[config.mk]
export PLATFORM = ihp-sg13g2
export DESIGN_NAME = cyclic_fixpoint_seq
export DESIGN_NICKNAME = d
export VERILOG_FILES = /design/src/rtl/cyclic_fixpoint_seq.sv
export SDC_FILE = /design/constraint.sdc
export NUM_CORES = 1
export LEC_CHECK = 0
export BUFFER_PORTS_ARGS = -buffer_cell sg13g2_buf_2
export CAP_MARGIN = 30
export CORE_MARGIN = 20
export CORE_UTILIZATION = 25
export DETAILED_ROUTE_END_ITERATION = 6
export GPL_ROUTABILITY_DRIVEN = 0
export GPL_TIMING_DRIVEN = 1
export HOLD_SLACK_MARGIN = 0.1
export PLACE_DENSITY_LB_ADDON = 0.05
export REMOVE_ABC_BUFFERS = 1
export SLEW_MARGIN = 15
export SYNTH_ARGS = -nofsm -noshare
export SYNTH_HDL_FRONTEND = slang
export SYNTH_SLANG_ARGS = --single-unit
[constraint.sdc]
create_clock -name clk -period 2.19 [get_ports clk]
set_input_delay 0.3285 -clock clk [delete_from_list [all_inputs] [get_ports clk]]
set_output_delay 0.3285 -clock clk [all_outputs]
set_load 0.005 [all_outputs]
[src/rtl/cyclic_fixpoint_seq.sv]
// Iterative evaluator for the cyclic network f = x | (x & f). The loop is broken by f_q and
// stepped once per clock until f settles or the budget runs out. CYCLIC_FIXPOINT_SEQ_ABORT_EN adds an abort input.
module cyclic_fixpoint_seq #(
  parameter int             W        = 1,
  parameter int             MAX_ITER = 8,
  parameter logic [W-1:0]   F_INIT   = '0,
  localparam int            IW       = $clog2(MAX_ITER + 1)
) (
  input  logic          clk,
  input  logic          rst,
`ifdef CYCLIC_FIXPOINT_SEQ_ABORT_EN
  input  logic          abort,
`endif
  input  logic          start_valid,
  output logic          start_ready,
  input  logic [W-1:0]  in_x,
  output logic          res_valid,
  input  logic          res_ready,
  output logic [W-1:0]  res_f,
  output logic          res_converged,
  output logic [IW-1:0] res_iters
);

  // state | meaning
  // IDLE  | waiting for a request, start_ready high
  // EVAL  | one network step per clock from the registered x_q/f_q
  // HOLD  | result presented until the consumer takes it
  typedef enum logic [1:0] {IDLE, EVAL, HOLD} state_t;

  state_t        state_q;
  logic [W-1:0]  x_q, f_q, res_f_q;
  logic [IW-1:0] iter_q, res_iters_q, iter_d;
  logic          res_conv_q;
  logic [W-1:0]  f_d;

  assign f_d    = x_q | (x_q & f_q);
  assign iter_d = iter_q + IW'(1);

  always_ff @(posedge clk) begin
    if (rst) begin
      state_q     <= IDLE;
      x_q         <= '0;
      f_q         <= '0;
      iter_q      <= '0;
      res_f_q     <= '0;
      res_conv_q  <= 1'b0;
      res_iters_q <= '0;
    end else begin
      case (state_q)
        IDLE: begin
          if (start_valid) begin
            x_q     <= in_x;
            f_q     <= F_INIT;
            iter_q  <= '0;
            state_q <= EVAL;
          end
        end
        EVAL: begin
`ifdef CYCLIC_FIXPOINT_SEQ_ABORT_EN
          if (abort) state_q <= IDLE; else
`endif
          if (f_d == f_q) begin
            res_f_q     <= f_q;
            res_conv_q  <= 1'b1;
            res_iters_q <= iter_q;
            state_q     <= HOLD;
          end else if (iter_d == IW'(MAX_ITER)) begin
            // budget spent: report the last step unconverged
            res_f_q     <= f_d;
            res_conv_q  <= 1'b0;
            res_iters_q <= IW'(MAX_ITER);
            state_q     <= HOLD;
          end else begin
            f_q    <= f_d;
            iter_q <= iter_d;
          end
        end
        HOLD: begin
          if (res_ready) state_q <= IDLE;
        end
        default: state_q <= IDLE;
      endcase
    end
  end

  assign start_ready   = (state_q == IDLE);
  assign res_valid     = (state_q == HOLD);
  assign res_f         = res_f_q;
  assign res_converged = res_conv_q;
  assign res_iters     = res_iters_q;

endmodule

[ihp-sg13g2_excerpts/config.mk]
# Excerpt of ihp-sg13g2/config.mk
# A value set with ?= is a default, which the design's own settings replace.
export DONT_USE_CELLS += \
sg13g2_lgcp_1 \
sg13g2_sighold \
sg13g2_slgcp_1 \
sg13g2_dfrbp_2
export MIN_ROUTING_LAYER    ?= Metal2
export MAX_ROUTING_LAYER    ?= Metal5
[ihp-sg13g2_excerpts/tech.lef]
# Excerpt of ihp-sg13g2/lef/sg13g2_tech.lef
LAYER Metal2
  TYPE ROUTING ;
  DIRECTION VERTICAL ;
  PITCH 0.48 ;
  WIDTH 0.20 ;
END Metal2
LAYER Metal3
  TYPE ROUTING ;
  DIRECTION HORIZONTAL ;
  PITCH 0.42 ;
  WIDTH 0.20 ;
END Metal3
LAYER Metal4
  TYPE ROUTING ;
  DIRECTION VERTICAL ;
  PITCH 0.48 ;
  WIDTH 0.20 ;
END Metal4
LAYER Metal5
  TYPE ROUTING ;
  DIRECTION HORIZONTAL ;
  PITCH 0.42 ;
  WIDTH 0.20 ;
END Metal5
# Excerpt of ihp-sg13g2/lef/sg13g2_stdcell.lef
SITE CoreSite
  CLASS CORE ;
  SIZE 0.48 BY 3.78 ;
END CoreSite
[ihp-sg13g2_excerpts/setRC.tcl]
# Excerpt of ihp-sg13g2/setRC.tcl
# kohm/um and pF/um, for estimates until the routed wires are extracted.
set_layer_rc -layer Metal2 -resistance 2.53519E-03 -capacitance 1.69121E-04
set_layer_rc -layer Metal3 -resistance 1.54329E-03 -capacitance 1.82832E-04
set_layer_rc -layer Metal4 -resistance 6.31424E-04 -capacitance 1.66454E-04
set_layer_rc -layer Metal5 -resistance 6.84051E-04 -capacitance 8.57431E-05
set_wire_rc -signal -resistance 2.07259E-03 -capacitance 1.73072E-04
set_wire_rc -clock -resistance 2.48603E-03 -capacitance 1.44812E-04
[ihp-sg13g2_excerpts/cells.lib]
/* Parts of the Liberty data used for synthesis and timing (excerpt, values as in the source).
   Cells: for some kinds of gate, the type with the most instances after synthesis of the first run.
   It also covers part of the worst setup path after layout of the first run. Some of that path's
   arcs have their delay table, with only the index points near the path's slews and loads.
   Everything else is left out. */
/* ihp-sg13g2/lib/sg13g2_stdcell_typ_1p20V_25C.lib */
library (sg13g2_stdcell_typ_1p20V_25C) {
  delay_model : table_lookup;
  capacitive_load_unit (1,pf);
  leakage_power_unit : "1pW";
  time_unit : "1ns";
  voltage_unit : "1V";
  nom_temperature : 25;
  nom_voltage : 1.2;
  operating_conditions (sg13g2_stdcell_typ_1p20V_25C) {
    process : 1;
    temperature : 25;
    voltage : 1.2;
  }
  lu_table_template (TIMING_DELAY_7x7ds1) {
    variable_1 : input_net_transition;
    variable_2 : total_output_net_capacitance;
  }
  cell (sg13g2_a21oi_1) {
    area : 9.072;
    cell_leakage_power : 114.477;
    pin (Y) {
      direction : "output";
      function : "!((A1*A2)+B1)";
      max_capacitance : 0.3;
    }
    pin (A1) {
      direction : "input";
      capacitance : 0.00301392;
      rise_capacitance : 0.00298592;
      fall_capacitance : 0.00304192;
    }
    pin (A2) {
      direction : "input";
      capacitance : 0.00304949;
      rise_capacitance : 0.00309582;
      fall_capacitance : 0.00300316;
    }
    pin (B1) {
      direction : "input";
      capacitance : 0.00287829;
      rise_capacitance : 0.0029488;
      fall_capacitance : 0.00280779;
    }
  }
  cell (sg13g2_buf_2) {
    area : 9.072;
    pin (X) {
      direction : "output";
      function : "A";
      max_capacitance : 0.6;
      timing () {
        related_pin : "A";
        timing_sense : positive_unate;
        timing_type : combinational;
        cell_rise (TIMING_DELAY_7x7ds1) {
          index_1 ("0.0186, 0.0966, 0.174");
          index_2 ("0.001, 0.0468, 0.078");
          values ( \
            "0.0560683, 0.126202, 0.169967", \
            "0.0935084, 0.164723, 0.20844", \
            "0.117733, 0.190429, 0.234213" \
          );
        }
      }
    }
    pin (A) {
      direction : "input";
      capacitance : 0.00261926;
      rise_capacitance : 0.002663;
      fall_capacitance : 0.00257552;
    }
  }
  cell (sg13g2_dfrbpq_1) {
    area : 48.9888;
    cell_leakage_power : 510.516;
    pin (Q) {
      direction : "output";
      function : "IQ";
      max_capacitance : 0.3;
      timing () {
        related_pin : "CLK";
        timing_sense : non_unate;
        timing_type : rising_edge;
        cell_fall (TIMING_DELAY_7x7ds1) {
          index_1 ("0.0186, 0.0966");
          index_2 ("0.001, 0.0234, 0.039");
          values ( \
            "0.154285, 0.209118, 0.243731", \
            "0.191894, 0.246853, 0.281603" \
          );
        }
      }
    }
    pin (CLK) {
      direction : "input";
      capacitance : 0.00276968;
      rise_capacitance : 0.00296935;
      fall_capacitance : 0.00253673;
    }
    pin (D) {
      direction : "input";
      capacitance : 0.00141962;
      rise_capacitance : 0.00140953;
      fall_capacitance : 0.00142972;
    }
    pin (RESET_B) {
      direction : "input";
      capacitance : 0.00508666;
      rise_capacitance : 0.00509659;
      fall_capacitance : 0.00507838;
    }
    ff (IQ,IQN) {
      clear : "RESET_B'";
      clocked_on : "CLK";
      next_state : "D";
    }
  }
  cell (sg13g2_nor2_1) {
    area : 7.2576;
    pin (Y) {
      direction : "output";
      function : "!(A+B)";
      max_capacitance : 0.3;
      timing () {
        related_pin : "B";
        timing_sense : negative_unate;
        timing_type : combinational;
        cell_rise (TIMING_DELAY_7x7ds1) {
          index_1 ("0.0966, 0.174, 0.3294");
          index_2 ("0.001, 0.0234");
          values ( \
            "0.0583183, 0.203188", \
            "0.0706742, 0.236449", \
            "0.0875366, 0.294866" \
          );
        }
      }
    }
    pin (A) {
      direction : "input";
      capacitance : 0.00304068;
      rise_capacitance : 0.00301218;
      fall_capacitance : 0.00306918;
    }
    pin (B) {
      direction : "input";
      capacitance : 0.00291906;
      rise_capacitance : 0.00299277;
      fall_capacitance : 0.00284534;
    }
  }
  cell (sg13g2_o21ai_1) {
    area : 9.072;
    cell_leakage_power : 126.64;
    pin (Y) {
      direction : "output";
      function : "!((A1+A2)*B1)";
      max_capacitance : 0.3;
    }
    pin (A1) {
      direction : "input";
      capacitance : 0.00337155;
      rise_capacitance : 0.00346418;
      fall_capacitance : 0.00327892;
    }
    pin (A2) {
      direction : "input";
      capacitance : 0.0033406;
      rise_capacitance : 0.00352754;
      fall_capacitance : 0.00315366;
    }
    pin (B1) {
      direction : "input";
      capacitance : 0.00320963;
      rise_capacitance : 0.00329962;
      fall_capacitance : 0.00311964;
    }
  }
}
* After elaboration in Yosys (flattened, before gate mapping)
Cells that the tools add are included.
** Storage, ports and cells
- Bits in read-only memories :: 0
- Output and inout bits :: 8
- Bits in latches :: 0
- Bits in writable memories :: 0
- Word-level logic and storage cells :: 45
- Flip-flop bits (word level) :: 14
- Memories kept :: 0
** Operators by class
- Eq/ne operators :: 9
- Shift operators :: 0
- Reduce and logical (&&, ||, !) cells :: 7
- Order comparisons :: 0
- Divide/modulo/power cells :: 0
- Add/subtract/negate cells :: 1
- Mux-type cells :: 19
- Multiply operators :: 0
- Bitwise logic cells :: 2
** Operators with widths (count)
- $mux 4 :: 5
- $mux 2 :: 4
- $pmux 4 s2 :: 1
- $mux 1 :: 7
- $ne 2x2->1 const B :: 3
- $pmux 2 s3 :: 1
- $add 4x1->4 const B :: 1
- $eq 4x4->1 const B :: 1
- $reduce_and 2->1 :: 2
- $reduce_and 4->1 :: 1
- $reduce_bool 2->1 :: 2
- $ne 3x3->1 const B :: 1
- $reduce_and 3->1 :: 1
- $eq 2x1->1 const B :: 1
- $eq 2x2->1 const B :: 1
- $logic_not 2->1 :: 1
- $ne 2x1->1 const B :: 1
- $pmux 1 s2 :: 1
- $and 1x1->1 :: 1
- $eq 1x1->1 :: 1
- $or 1x1->1 :: 1

* Depth between registers and ports, before layout
Gate-level depths: netlist of the first run.
- Word-level depth :: 5
- Depth in mapped cells :: 4

* Least setup slack after synthesis of the first run
Ideal clock, no wire load.
- Path type :: reg-to-reg
- From :: register state_q[0]
- To :: register iter_q[1]
- Buffers on the path :: 0
- Library setup time :: 0.127 ns
- Stages on the path, launching flop included :: 5
- Data arrival time :: 0.704 ns
- Setup slack :: 1.359 ns
- Data required time :: 2.063 ns
- Path through :: dfrbpq_1 -> nor2b_2 -> nand3_1 -> or3_1 -> o21ai_1
** Between the ends
- Cells in the longest elaborated chain, start to end :: 3
- Elaborated cells between the ends (all ways) :: 8
** RTL lines
- start, declared :: line 30 : state_t state_q;
- start signal, assigned :: line 41 : state_q <= IDLE;
- start signal, assigned :: line 55 : state_q <= EVAL;
- start signal, assigned :: line 66 : state_q <= HOLD;
- $eq 2x1->1 or $logic_not 2->1 (tied branches) :: line 49 : case (state_q)
- $ne 2x2->1 (no source line) or $reduce_bool 2->1 (tied branches)
- $reduce_and 4->1 (no source line)
- end signal, assigned :: line 75 : iter_q <= iter_d;
- end, declared :: line 32 : logic [IW-1:0] iter_q, res_iters_q, iter_d;
Several ways; a longest one is shown, not always the timed one.
A chain may end at the register's enable or synchronous reset.

* Final worst setup path of the first run
- From :: register state_q[0]
- To :: output port start_ready
** Between the ends
- Cells in the longest elaborated chain, start to end :: 1
** RTL lines
- $logic_not 2->1 :: line 86 : assign start_ready = (state_q == IDLE);
- end, declared :: line 15 : output logic start_ready,
Every way passes these cells.

* Cells and area after synthesis of the first run, for the excerpt's cell types
** Instances and area
- dfrbpq_1 :: count 14, area of all instances 685.8 sq um
- a21oi_1 :: count 11, area of all instances 99.8 sq um
- o21ai_1 :: count 9, area of all instances 81.6 sq um
- nor2_1 :: count 6, area of all instances 43.5 sq um
- other types (18) :: count 42, area of all instances 400.9 sq um
- all cells :: count 82, area of all instances 1311.7 sq um

* Worst setup path after layout of the first run, arc by arc
With extracted wires. A load is pins plus wire; the timer also models wire resistance, so a delay can differ from the table's value at that load.
** Start of the path
- Path type :: reg-to-output
- Launch clock arrival :: 0.1754 ns
** Arcs
- dfrbpq_1 :: arc CLK->Q, transitions rise->fall, wire delay to the input 0.0000 ns, input transition 0.0512 ns, load capacitance 0.0334 pF, arc delay 0.2468 ns
- nor2_1 :: arc B->Y, transitions fall->rise, wire delay to the input 0.0001 ns, input transition 0.1076 ns, load capacitance 0.0170 pF, arc delay 0.1659 ns
- buf_2 :: arc A->X, transitions rise->rise, wire delay to the input 0.0001 ns, input transition 0.1631 ns, load capacitance 0.0081 pF, arc delay 0.1256 ns
** End of the path
- Data arrival time :: 0.7140 ns
- Data required time :: 1.8615 ns
- Setup slack :: 1.1474 ns

==> summary.md, run 1 <==
| Metric | Value |
|---|---|
| Status | finished clean |
| Die height | 112 µm |
| Post-synthesis cell area | 0.00131 mm² |
| Clock-pin slew on the worst setup and hold paths | around 0.05 ns |
| Clock sinks | 14 |
| Min Tclk post-route | about 1.0 ns |
| Gate power share | 0.070 |
| Buf/Inv on CP | 1 |
| Core area | ~0.0049 mm² |
| Max Slew Vio Count | 0 |
| Max_slew headroom | 0.921 |
| Antenna violations before repair | 0 |
| Starting Density | 0.268 |
| Post-synth top cells | dfrbpq_1, a21oi_1, nand2_1, o21ai_1, nor2_1 |
| Hold path cells | 2 |
| Pint | around 420 µW |
| Clock Skew | 0.00420 ns |
| DRT Wirelength | about 2.4 mm |
| Inserted Diodes | 0 |
| Clk buf depth | 2 |
| Total Routing Usage GR | 0.0280 |
| Die width | 112 µm |
| Setup Viol. Count Final | 0 |
| LEAKAGE | 0.211 µW |
| Switching share of total power | 0.158 |
| Count leader, synth | dfrbpq_1 |
| Simple-gate share of the synthesized area | 0.235 |
| RSZ-0062 raised after global routing | false |
| Post-synth top area share | 0.523 |
| CP max stage delay | ~0.25 ns |
| Primary FF master, synth | dfrbpq_1 |
| Largest family of logic cells by synthesized area | simple AND/OR/NAND/NOR gates |
| HPWL Detailed | around 1.9 mm |
| Root buf cell | buf_4 |
| Vias in the first global route | between 600 and 700 |
| Worst skew pair latency | 0.18 ns |
| Synth area leader | dfrbpq_1 |
| Ratio of cells with drive above 1 in the final layout | 0.173 |
| Die area | between 0.01 and 0.015 mm² |
| Setup TNS | 0 ns |
| Part of the power in the clock network | 0.208 |
| CTS Hold Bufs | 0 |
| ANT nets after route | 0 |
| Xor/xnor share of the synthesized area | 0.0221 |
| Post_cts resized | 0 |
| Max-fanout violation count | 0 |
| Fillers | ~340 |
| Residual DRC | 0 |
| I/O pin count | 13 |
| CP Capture Type | primary output |
| Largest net degree at the start of global routing | 9 |
| Seq pwr share | 0.723 |
| Mapped Avg Cell Area | between 15 and 20 µm² |
| Tap cells | 0 |
| Via count | 607 |
| Min-delay src | res_iters[1]$_SDFFE_PP0P_ |
| Maximum clock frequency | around 0.96 GHz |
| Core Rows | 18 |
| CP arrival | about 0.71 ns |
| Fin. Hold Viols | 0 |
| Register-to-register setup slack | approximately 1.2 ns |
| Slowest library cell on the worst path | dfrbpq_1 |
| Delay-heaviest family, CP | flip-flops |
| Worst Hold Class | register to register |
| Register bit total from synthesis | 14 |
| WL/cell | 21.5 µm |
| Crit start category | register |
| Max IR drop VDD | roughly 0.0015 V |
| Yosys Warn Count | 1 |
| Top cells by area, synth | dfrbpq_1, a21oi_1, o21ai_1 |
| Reg2reg end | iter_q[1]$_SDFFE_PP0P_ |
| DRT Pass-1 Iters | 4 |
| Layout Nets | between 100 and 150 |
| Post-synthesis mux area share | 0 |
| Cell area power density | 319 mW/mm² |
| Count of cell types in the netlist | 22 |
| Via/cell ratio | 5.52 |
| P&R area growth vs syn | 18.8% |
| Setup CP Type | register to primary output |
| Final instance area | between 0.0015 and 0.002 mm² |
| First-pass GRT wire length | 3.85 mm |
| Setup repair bufs after CTS | 0 |
| Hold Path End | res_iters[1]$_SDFFE_PP0P_ |
| PortBufs | 12 |
| Post-synthesis compound-gate area fraction | 0.188 |
| R2r startpoint | x_q$_SDFFE_PP0P_ |
| Final period utilization | 0.476 |
| Post-DP Area | approximately 0.0015 mm² |
| Htree depth | 1 |
| CTS tree | done |
| Slew @ Worst Pin | about 0.20 ns |
| WP data required | around 1.9 ns |
| Post-Syn Instances | a little over 80 |
| Num CTS Buffers | 3 |
| First DRT Iteration DRCs | 36 |
| Worst-path cell chain | nor2_1 -> buf_2 |
| Max-cap violations | 0 |
| Sequential area share after synthesis | 0.523 |
| Remaining global-route overflow | 0 |
| NetSw | 78.6 µW |
| Crit-path max FO | 8 |
| Reg2reg path depth | 4 |
[power by group through the flow]
stage	registers [µW]	clock network (µW)	logic, µW
3_5_place_dp	364	0	35.3
4_1_cts	359	110	35.3
6_report	359	103	34.7
3_3_place_gp	364	0	36.2
2_1_floorplan	363	0	20.7
5_1_grt	359	117	40.1
[how the worst max path moves through the flow]
| stage | endpoint | startpoint | slack, ns | cells past startpoint |
|---|---|---|---|---|
| after floorplan | iter_q[1]$_SDFFE_PP0P_ | state_q[0]$_SDFFE_PP0P_ | 1.36 | 4 |
| after global placement | res_iters[2]$_SDFFE_PP0P_ | x_q$_SDFFE_PP0P_ | 1.19 | 4 |
| after detailed placement | iter_q[1]$_SDFFE_PP0P_ | x_q$_SDFFE_PP0P_ | 1.24 | 4 |
| after CTS | start_ready | state_q[0]$_SDFFE_PP0P_ | 1.13 | 2 |
| after global routing | start_ready | state_q[0]$_SDFFE_PP0P_ | 1.08 | 2 |
| final | start_ready | state_q[0]$_SDFFE_PP0P_ | 1.15 | 2 |
[metrics by stage]
step | power, µW | setup WS [ns] | util | hold slack, ns | std cells
5_1_grt | 516 | 1.08 | 0.318 | 0.326 | 110
4_1_cts | 504 | 1.13 | 0.318 | 0.313 | 110
2_1_floorplan | 384 | 1.36 | - | 0.278 | 94
3_5_place_dp | 399 | 1.24 | 0.309 | 0.298 | 107
6_report | 497 | 1.15 | 0.318 | 0.309 | 110
3_3_place_gp | 400 | 1.19 | 0.309 | 0.300 | 107
[tightest hold or removal path: stages (launching register included)]
cell and delay, ns:
dfrbpq_1 0.18, o21ai_1 0.04, a21oi_1 0.05
[layer usage]
metal   GRT usage  share of wire  up-vias  routed length [µm]
Metal4          0          0.014        0                  32
Metal2     0.0708           0.53      264                1260
Metal5          0              0        -                   0
Metal1          -              -      337                   -
Metal3     0.0444           0.45        6                1070
[logic make-up (layout without fill, tap and decap cells)]
family,count (synthesis),count (layout)
AOI/OAI and AO/OA,25,25
xor gates and xnor gates,2,2
buffers and inverters,6,21
DFF,14,14
other,1,14
and+or+nand+nor,34,34
[layout make-up]
type	instances	area, µm²	area share
Inverter	5	27.2	0.0175
Clock buffer	3	43.5	0.0279
Tie cell	14	102	0.0652
Timing Repair Buffer	13	116	0.0745
Sequential cell	14	686	0.440
Multi-Input combinational cell	61	584	0.375
[sequential cells by signal, indices dropped and copies added, names as in the netlist]
name           cells
iter_q             4
res_f              1
res_iters          4
state_q            2
f_q                1
res_converged      1
x_q                1
[placed cells by master, fill, tap and decap left out, types with 2 or more instances in the layout]
| cell type | synthesis | layout |
|---|---|---|
| a21oi_1 | 11 | 11 |
| a221oi_1 | 2 | 2 |
| a22oi_1 | 2 | 2 |
| and2_1 | 4 | 4 |
| and3_1 | 2 | 2 |
| buf_2 | 0 | 12 |
| buf_4 | 0 | 3 |
| dfrbpq_1 | 14 | 14 |
| inv_1 | 5 | 5 |
| nand2_1 | 9 | 9 |
| nand2b_1 | 2 | 2 |
| nand3_1 | 4 | 4 |
| nor2_1 | 6 | 6 |
| nor2b_2 | 2 | 2 |
| o21ai_1 | 9 | 9 |
| or3_1 | 2 | 2 |
| tiehi | 1 | 14 |
Note: power is estimated with default switching activity, not from simulation.
==> run 2: changes to the inputs <==
- ABC_AREA: default -> 1
- clock period: 2.19 -> 0.9 ns (I/O delays scaled with it)
==> summary.md, run 2 <==
| Metric | Value |
|---|---|
| CTS tree | done (unchanged) |
| WL/cell | 17.6 µm (was 21.5 µm) |
| Cell area power density | 807 mW/mm² (was 319 mW/mm²) |
| Ratio of cells with drive above 1 in the final layout | 0.267 (was 0.173) |
| Max_slew headroom | 0.940 (was 0.921) |
| Inserted Diodes | 0 (unchanged) |
| PortBufs | 12 (unchanged) |
| Post-DP Area | 0.00150 mm² (was 0.00152 mm²) |
| P&R area growth vs syn | 31.0% (was 18.8%) |
| Seq pwr share | 0.689 (was 0.723) |
| First DRT Iteration DRCs | 20 (was 36) |
| Post-Syn Instances | 79 (was 82) |
| Tap cells | 0 (unchanged) |
| RSZ-0062 raised after global routing | true (was false) |
| Residual DRC | 0 (unchanged) |
| DRT Wirelength | 2.11 mm (was 2.37 mm) |
| Die width | 110 µm (was 112 µm) |
| Setup Viol. Count Final | 0 (unchanged) |
| NetSw | 231 µW (was 78.6 µW) |
| Fin. Hold Viols | 0 (unchanged) |
| CP arrival | 0.95 ns (was 0.71 ns) |
| Final period utilization | 0.978 |
| Antenna violations before repair | 0 (unchanged) |
| ANT nets after route | 0 (unchanged) |
| Worst Hold Class | input pin to register (was register to register) |
| I/O pin count | 13 (unchanged) |
| Fillers | 317 (was 337) |
| Clock sinks | 14 (unchanged) |
| CP max stage delay | 0.20 ns (was 0.25 ns) |
| Slowest library cell on the worst path | dfrbpq_2 (was dfrbpq_1) |
| WP data required | 0.97 ns (was 1.86 ns) |
| Die height | 110 µm (was 112 µm) |
| Crit start category | register (unchanged) |
| Worst skew pair latency | 0.18 ns (about the same) |
| Post-synth top cells | dfrbpq_1, nand2_1, inv_1 (was dfrbpq_1, a21oi_1, nand2_1, o21ai_1, nor2_1) |
| Metal2 wire length | 1.09 mm (was 1.26 mm) |
| Sequential area share after synthesis | 0.558 (was 0.523) |
| Max IR drop VDD | 0.00307 V (was 0.00151 V) |
| Vias in the first global route | 627 (was 631) |
| Switching share of total power | 0.178 (was 0.158) |
| Pint | 1070 µW (was 418 µW) |
| Core Rows | 17 (was 18) |
| Synth area leader | dfrbpq_1 (unchanged) |
| Part of the power in the clock network | 0.197 (was 0.208) |
| Num CTS Buffers | 3 (unchanged) |
| Final instance area | 0.00161 mm² (was 0.00156 mm²) |
| Crit-path max FO | 3 (was 8) |
| Slew @ Worst Pin | 0.150 ns (was 0.197 ns) |
| Metal4 routed wirelength | 14 µm (was 32 µm) |
| Top cells by area, synth | dfrbpq_1, nand2_1, a21oi_1 (was dfrbpq_1, a21oi_1, o21ai_1) |
| DR WL Metal3 | 1.01 mm (was 1.07 mm) |
| Count of cell types in the netlist | 19 (was 22) |
| Register bit total from synthesis | 14 (unchanged) |
| Min Tclk post-route | 0.881 ns |
| Max Slew Vio Count | 0 (unchanged) |
| Max-cap violations | 0 (unchanged) |
| Max-fanout violation count | 0 (unchanged) |
| Worst-path cell chain | xor2_1 -> nand3_1 -> buf_2 -> a21oi_2 -> and2_1 (was nor2_1 -> buf_2) |
| Starting Density | 0.275 (was 0.268) |
| Maximum clock frequency | around 1.1 GHz |
| Htree depth | 1 (unchanged) |
| Core area | 0.00447 mm² (was 0.00490 mm²) |
| Die area | 0.0121 mm² (was 0.0126 mm²) |
| Total power | 1300 µW (was 497 µW) |
| Post-synthesis cell area | 0.00123 mm² (was 0.00131 mm²) |
| Largest net degree at the start of global routing | 8 (was 9) |
| CP Capture Type | register (was primary output) |
| LEAKAGE | 0.180 µW (was 0.211 µW) |
| Yosys Warn Count | 1 (unchanged) |
| HPWL Detailed | 1.71 mm (was 1.93 mm) |
| Remaining global-route overflow | 0 (unchanged) |
| Via count | 583 (was 607) |
| Commonest non-fill, non-tap cells in the layout | tiehi, buf_2, nand2_1, dfrbpq_1, buf_1 (was dfrbpq_1, tiehi, buf_2) |
| Setup TNS | 0 ns (unchanged) |
| Finished Core Util | 0.360 (was 0.318) |
| Buf/Inv on CP | 1 (unchanged) |
| Status | finished clean (unchanged) |
| Root buf cell | buf_4 (unchanged) |
| Worst hold margin | 0.157 ns (was 0.309 ns) |
| Mapped Avg Cell Area | 15.5 µm² (was 16.0 µm²) |
| DRT Pass-1 Iters | 2 (was 4) |
| First-pass GRT wire length | 3.52 mm (was 3.85 mm) |
| Layout Nets | 127 (was 117) |
| Primary FF master, synth | dfrbpq_1 (unchanged) |
| Post-synth top area share | 0.558 (was 0.523) |
| Count leader, synth | dfrbpq_1 (unchanged) |
| Total Routing Usage GR | 0.0270 (was 0.0280) |
| Setup CP Type | register to register (was register to primary output) |
| Clk buf depth | 2 (unchanged) |
| Via/cell ratio | 4.86 (was 5.52) |
| Clock Skew | 0.00494 ns (was 0.00420 ns) |
| Clock-pin slew on the worst setup and hold paths | 0.05 ns (about the same) |
| Delay-heaviest family, CP | simple AND/OR/NAND/NOR gates (was flip-flops) |
| Gate power share | 0.114 (was 0.070) |
-- run 2: cell types whose count changed in the layout (fill, tap and decap cells not counted), moves of 5 or more --
cell	change
buf_1	+10
a21oi_1	-5
o21ai_1	-6
nand2_2	+5
inv_1	+5
-- run 2: repair_timing --
| action | CTS | global route |
|---|---|---|
| hold endpoints to repair | 1 | 0 |
| cloned | 0 | 0 |
| hold buffers | 1 | 0 |
| gates resized for setup | 4 | 6 |
| setup buffers | 1 | 1 |
| pin swaps | 2 | 1 |
| setup endpoints to repair | 2 | 13 |
-- run 2: cell families (layout without fill, tap and decap cells) --
group           after synthesis  in the layout  share of synthesized area
simple gates                 36             36                      0.242
buf+inv                      11             39                     0.0502
compound gates               16             16                      0.131
other cells                   1             14                    0.00591
xor+xnor                      1              1                     0.0118
flops                        14             14                      0.558
-- run 2: metrics by stage --
stage | setup slack [ns] | cells
floorplan | 0.0453 | 91
detailed placement | -0.0170 | 114
finish | 0.0194 | 120
CTS | 0.00554 | 119
global route | -0.0798 | 120
global placement | -0.0228 | 114
-- run 2: power by group through the flow --
stage / sequential (µW) / clock (µW) / combinational [µW]
after floorplan: 904 / 0 / 74.9
after global placement: 904 / 0 / 137
after detailed placement: 904 / 0 / 135
after CTS: 894 / 268 / 141
after global routing: 897 / 293 / 167
final: 895 / 255 / 148
-- run 2: metal layers --
| metal | global-route usage | share of wire |
|---|---|---|
| Metal4 | 0 | 0.0066 |
| Metal3 | 0.0487 | 0.48 |
| Metal5 | 0 | 0 |
| Metal2 | 0.0605 | 0.51 |
-- run 2: worst paths after layout --
kind / from / end / slack [ns] / depth (start not counted)
worst min-delay path: in_x / x_q$_SDFFE_PP0P_ / 0.16 / 3
worst max register to register: f_q$_SDFFE_PP0P_ / iter_q[0]$_SDFFE_PP0P_ / 0.02 / 5
worst min register to register: res_iters[3]$_SDFFE_PP0P_ / res_iters[3]$_SDFFE_PP0P_ / 0.29 / 2
worst max-delay path: f_q$_SDFFE_PP0P_ / iter_q[0]$_SDFFE_PP0P_ / 0.02 / 5
-- run 2: worst register-to-register path, stage by stage, from the launching register on --
cell,delay (ns)
dfrbpq_2,0.20
xor2_1,0.14
nand3_1,0.16
buf_2,0.13
a21oi_2,0.06
and2_1,0.08
-- run 2: final cells by class --
cell class | count | area, µm² | share of cell area
flip-flops and latches | 14 | 691 | 0.430
multi-input cells | 53 | 495 | 0.308
repair buffers | 26 | 223 | 0.139
tie cells | 14 | 102 | 0.0631
inverters | 10 | 54.4 | 0.0338
clock buffers | 3 | 43.5 | 0.0271
==> run 3: changes to the inputs <==
--- a/config.mk
+++ b/config.mk
@@ -11,4 +11,5 @@
 export CORE_MARGIN = 20
 export CORE_UTILIZATION = 25
+export CTS_BUF_LIST = sg13g2_buf_4
 export DETAILED_ROUTE_END_ITERATION = 6
 export GPL_ROUTABILITY_DRIVEN = 0
@@ -16,5 +17,4 @@
 export HOLD_SLACK_MARGIN = 0.1
 export PLACE_DENSITY_LB_ADDON = 0.05
-export REMOVE_ABC_BUFFERS = 1
 export SLEW_MARGIN = 15
 export SYNTH_ARGS = -nofsm -noshare
==> constraint.sdc (replaced) <==
create_clock -name clk -period 0.9 [get_ports clk]
set_input_delay 0.18 -clock clk [delete_from_list [all_inputs] [get_ports clk]]
set_output_delay 0.18 -clock clk [all_outputs]
set_load 0.005 [all_outputs]
==> summary.md, run 3 (same netlist as run 2, synthesis figures left out) <==
| Metric | Value |
|---|---|
| Status | finished clean (unchanged) |
| RSZ-0062 raised after global routing | true (unchanged) |
| Die area | 0.0121 mm² (unchanged) |
| Vias in the first global route | 642 (was 627) |
| First DRT Iteration DRCs | 28 (was 20) |
| Worst Hold Class | input pin to register (unchanged) |
| Clock Skew | 0.000863 ns (was 0.00494 ns) |
| DRT Pass-1 Iters | 4 (was 2) |
| WP data required | 0.96 ns (was 0.97 ns) |
| WL/cell | 17.9 µm (was 17.6 µm) |
| I/O pin count | 13 (unchanged) |
| Tap cells | 0 (unchanged) |
| Core Rows | 17 (unchanged) |
| Crit start category | register (unchanged) |
| DRT Wirelength | 2.22 mm (was 2.11 mm) |
| Ratio of cells with drive above 1 in the final layout | 0.274 (was 0.267) |
| Register Area | 691 µm² (unchanged) |
| Commonest non-fill, non-tap cell in the layout | buf_1 |
| Max-fanout violation count | 0 (unchanged) |
| Final period utilization | 0.991 (was 0.978) |
| Max IR drop VDD | 0.00288 V (was 0.00307 V) |
| Commonest non-fill, non-tap cells in the layout | buf_1, tiehi, buf_2 (was tiehi, buf_2, nand2_1, dfrbpq_1, buf_1) |
| Part of the power in the clock network | 0.194 (was 0.197) |
| Multi-input combinational cell area | 501 µm² (was 495 µm²) |
| NetSw | 234 µW (was 231 µW) |
| Total power | 1310 µW (was 1300 µW) |
| Clock sinks | 14 (unchanged) |
| CTS Hold Bufs | 0 (was 1) |
| DP Worst Slack | -0.0220 ns (was -0.0170 ns) |
| Clock-pin slew on the worst setup and hold paths | 0.05 ns (about the same) |
| Die height | 110 µm (unchanged) |
| Inserted Diodes | 0 (unchanged) |
| First-pass GRT wire length | 3.73 mm (was 3.52 mm) |
| Total Routing Usage GR | 0.0278 (was 0.0270) |
| Antenna violations before repair | 0 (unchanged) |
| Core area | 0.00447 mm² (unchanged) |
| CP Capture Type | register (unchanged) |
| Largest net degree at the start of global routing | 8 (unchanged) |
| Num CTS Buffers | 3 (unchanged) |
| Pint | 1070 µW (about the same) |
| Setup CP Type | register to register (unchanged) |
| Worst skew pair latency | 0.17 ns (was 0.18 ns) |
| Metal3 usage | 0.0461 (was 0.0487) |
| Setup Viol. Count Final | 0 (unchanged) |
| LEAKAGE | 0.180 µW (about the same) |
| Seq pwr share | 0.685 (was 0.689) |
| Max-cap violations | 0 (unchanged) |
| PortBufs | 12 (unchanged) |
| Via count | 599 (was 583) |
| Switching share of total power | 0.179 (was 0.178) |
| Min Tclk post-route | 0.892 ns (was 0.881 ns) |
| Via/cell ratio | 4.83 (was 4.86) |
| CTS tree | done (unchanged) |
| Gr busiest metal | Metal2 (unchanged) |
| Metal4 Use GR | 0 (unchanged) |
| Residual DRC | 0 (unchanged) |
| CP arrival | 0.95 ns (about the same) |
| Max Slew Vio Count | 0 (unchanged) |
| Slew @ Worst Pin | 0.167 ns (was 0.150 ns) |
| Htree depth | 1 (unchanged) |
| Metal2 Use GR | 0.0676 (was 0.0605) |
| Remaining global-route overflow | 0 (unchanged) |
| Gate power share | 0.121 (was 0.114) |
| Fin. Hold Viols | 0 (unchanged) |
| Root buf cell | buf_4 (unchanged) |
| Cell area power density | 798 mW/mm² (was 807 mW/mm²) |
| Setup ws final | 0.00816 ns (was 0.0194 ns) |
| Starting Density | 0.275 (unchanged) |
| Die width | 110 µm (unchanged) |
| Max_slew headroom | 0.934 (was 0.940) |
| Crit-path max FO | 6 (was 3) |
| P&R area growth vs syn | 33.1% (was 31.0%) |
| Clk buf depth | 2 (unchanged) |
| Fillers | 309 (was 317) |
| Maximum clock frequency | 1.12 GHz (was 1.14 GHz) |
| ANT nets after route | 0 (unchanged) |
| HPWL Detailed | 1.74 mm (was 1.71 mm) |
| Layout Nets | 131 (was 127) |
==> run 3: worst paths after layout <==
path / start / end / slack (ns) / cells past startpoint
min: rst / iter_q[2]$_SDFFE_PP0P_ / 0.19 / 2
max reg2reg: iter_q[1]$_SDFFE_PP0P_ / iter_q[3]$_SDFFE_PP0P_ / 0.008 / 7
max: iter_q[1]$_SDFFE_PP0P_ / iter_q[3]$_SDFFE_PP0P_ / 0.008 / 7
min reg2reg: res_iters[3]$_SDFFE_PP0P_ / res_iters[3]$_SDFFE_PP0P_ / 0.29 / 2
==> run 3: final cells by class <==
class | count | area share
flip-flops and latches | 14 | 0.423
multi-input cells | 53 | 0.306
repair buffers | 30 | 0.148
tie cells | 14 | 0.0622
inverters | 10 | 0.0344
clock buffers | 3 | 0.0266
==> run 3: stage by stage <==
step | std cells | utilization | hold WS [ns] | setup TNS (ns) | instance area (µm²)
2_1_floorplan | 92 | - | 0.277 | 0 | 1320
3_3_place_gp | 116 | 0.340 | 0.286 | -0.0592 | 1520
3_5_place_dp | 116 | 0.340 | 0.286 | -0.0613 | 1520
4_1_cts | 121 | 0.354 | 0.179 | 0 | 1580
5_1_grt | 124 | 0.366 | 0.183 | -0.314 | 1630
6_report | 124 | 0.366 | 0.186 | 0 | 1630
==> run 3: critical path, cell delays in order, from the launching register on <==
cell,delay (ns)
dfrbpq_2,0.20
nand2_2,0.06
nor2b_2,0.07
nand2_2,0.06
nand3_1,0.09
nand2_2,0.14
buf_1,0.10
a21oi_1,0.06
==> run 3: metal layers <==
layer	wire, µm	part of all wire
Metal2	1220	0.55
Metal3	990	0.45
Metal4	11	0.0050
Metal5	0	0
==> run 3: repair_timing <==
action | CTS | global route
setup buffers | 2 | 4
setup endpoints to repair | 4 | 10
gates resized for setup | 1 | 10
pin swaps | 1 | 3
==> run 3: power by group through the flow <==
stage          logic [µW]  clock network (µW)  registers, µW
5_1_grt               180                 289            895
4_1_cts               146                 265            891
3_3_place_gp          141                   0            904
3_5_place_dp          141                   0            904
6_report              158                 253            894
2_1_floorplan        78.3                   0            904
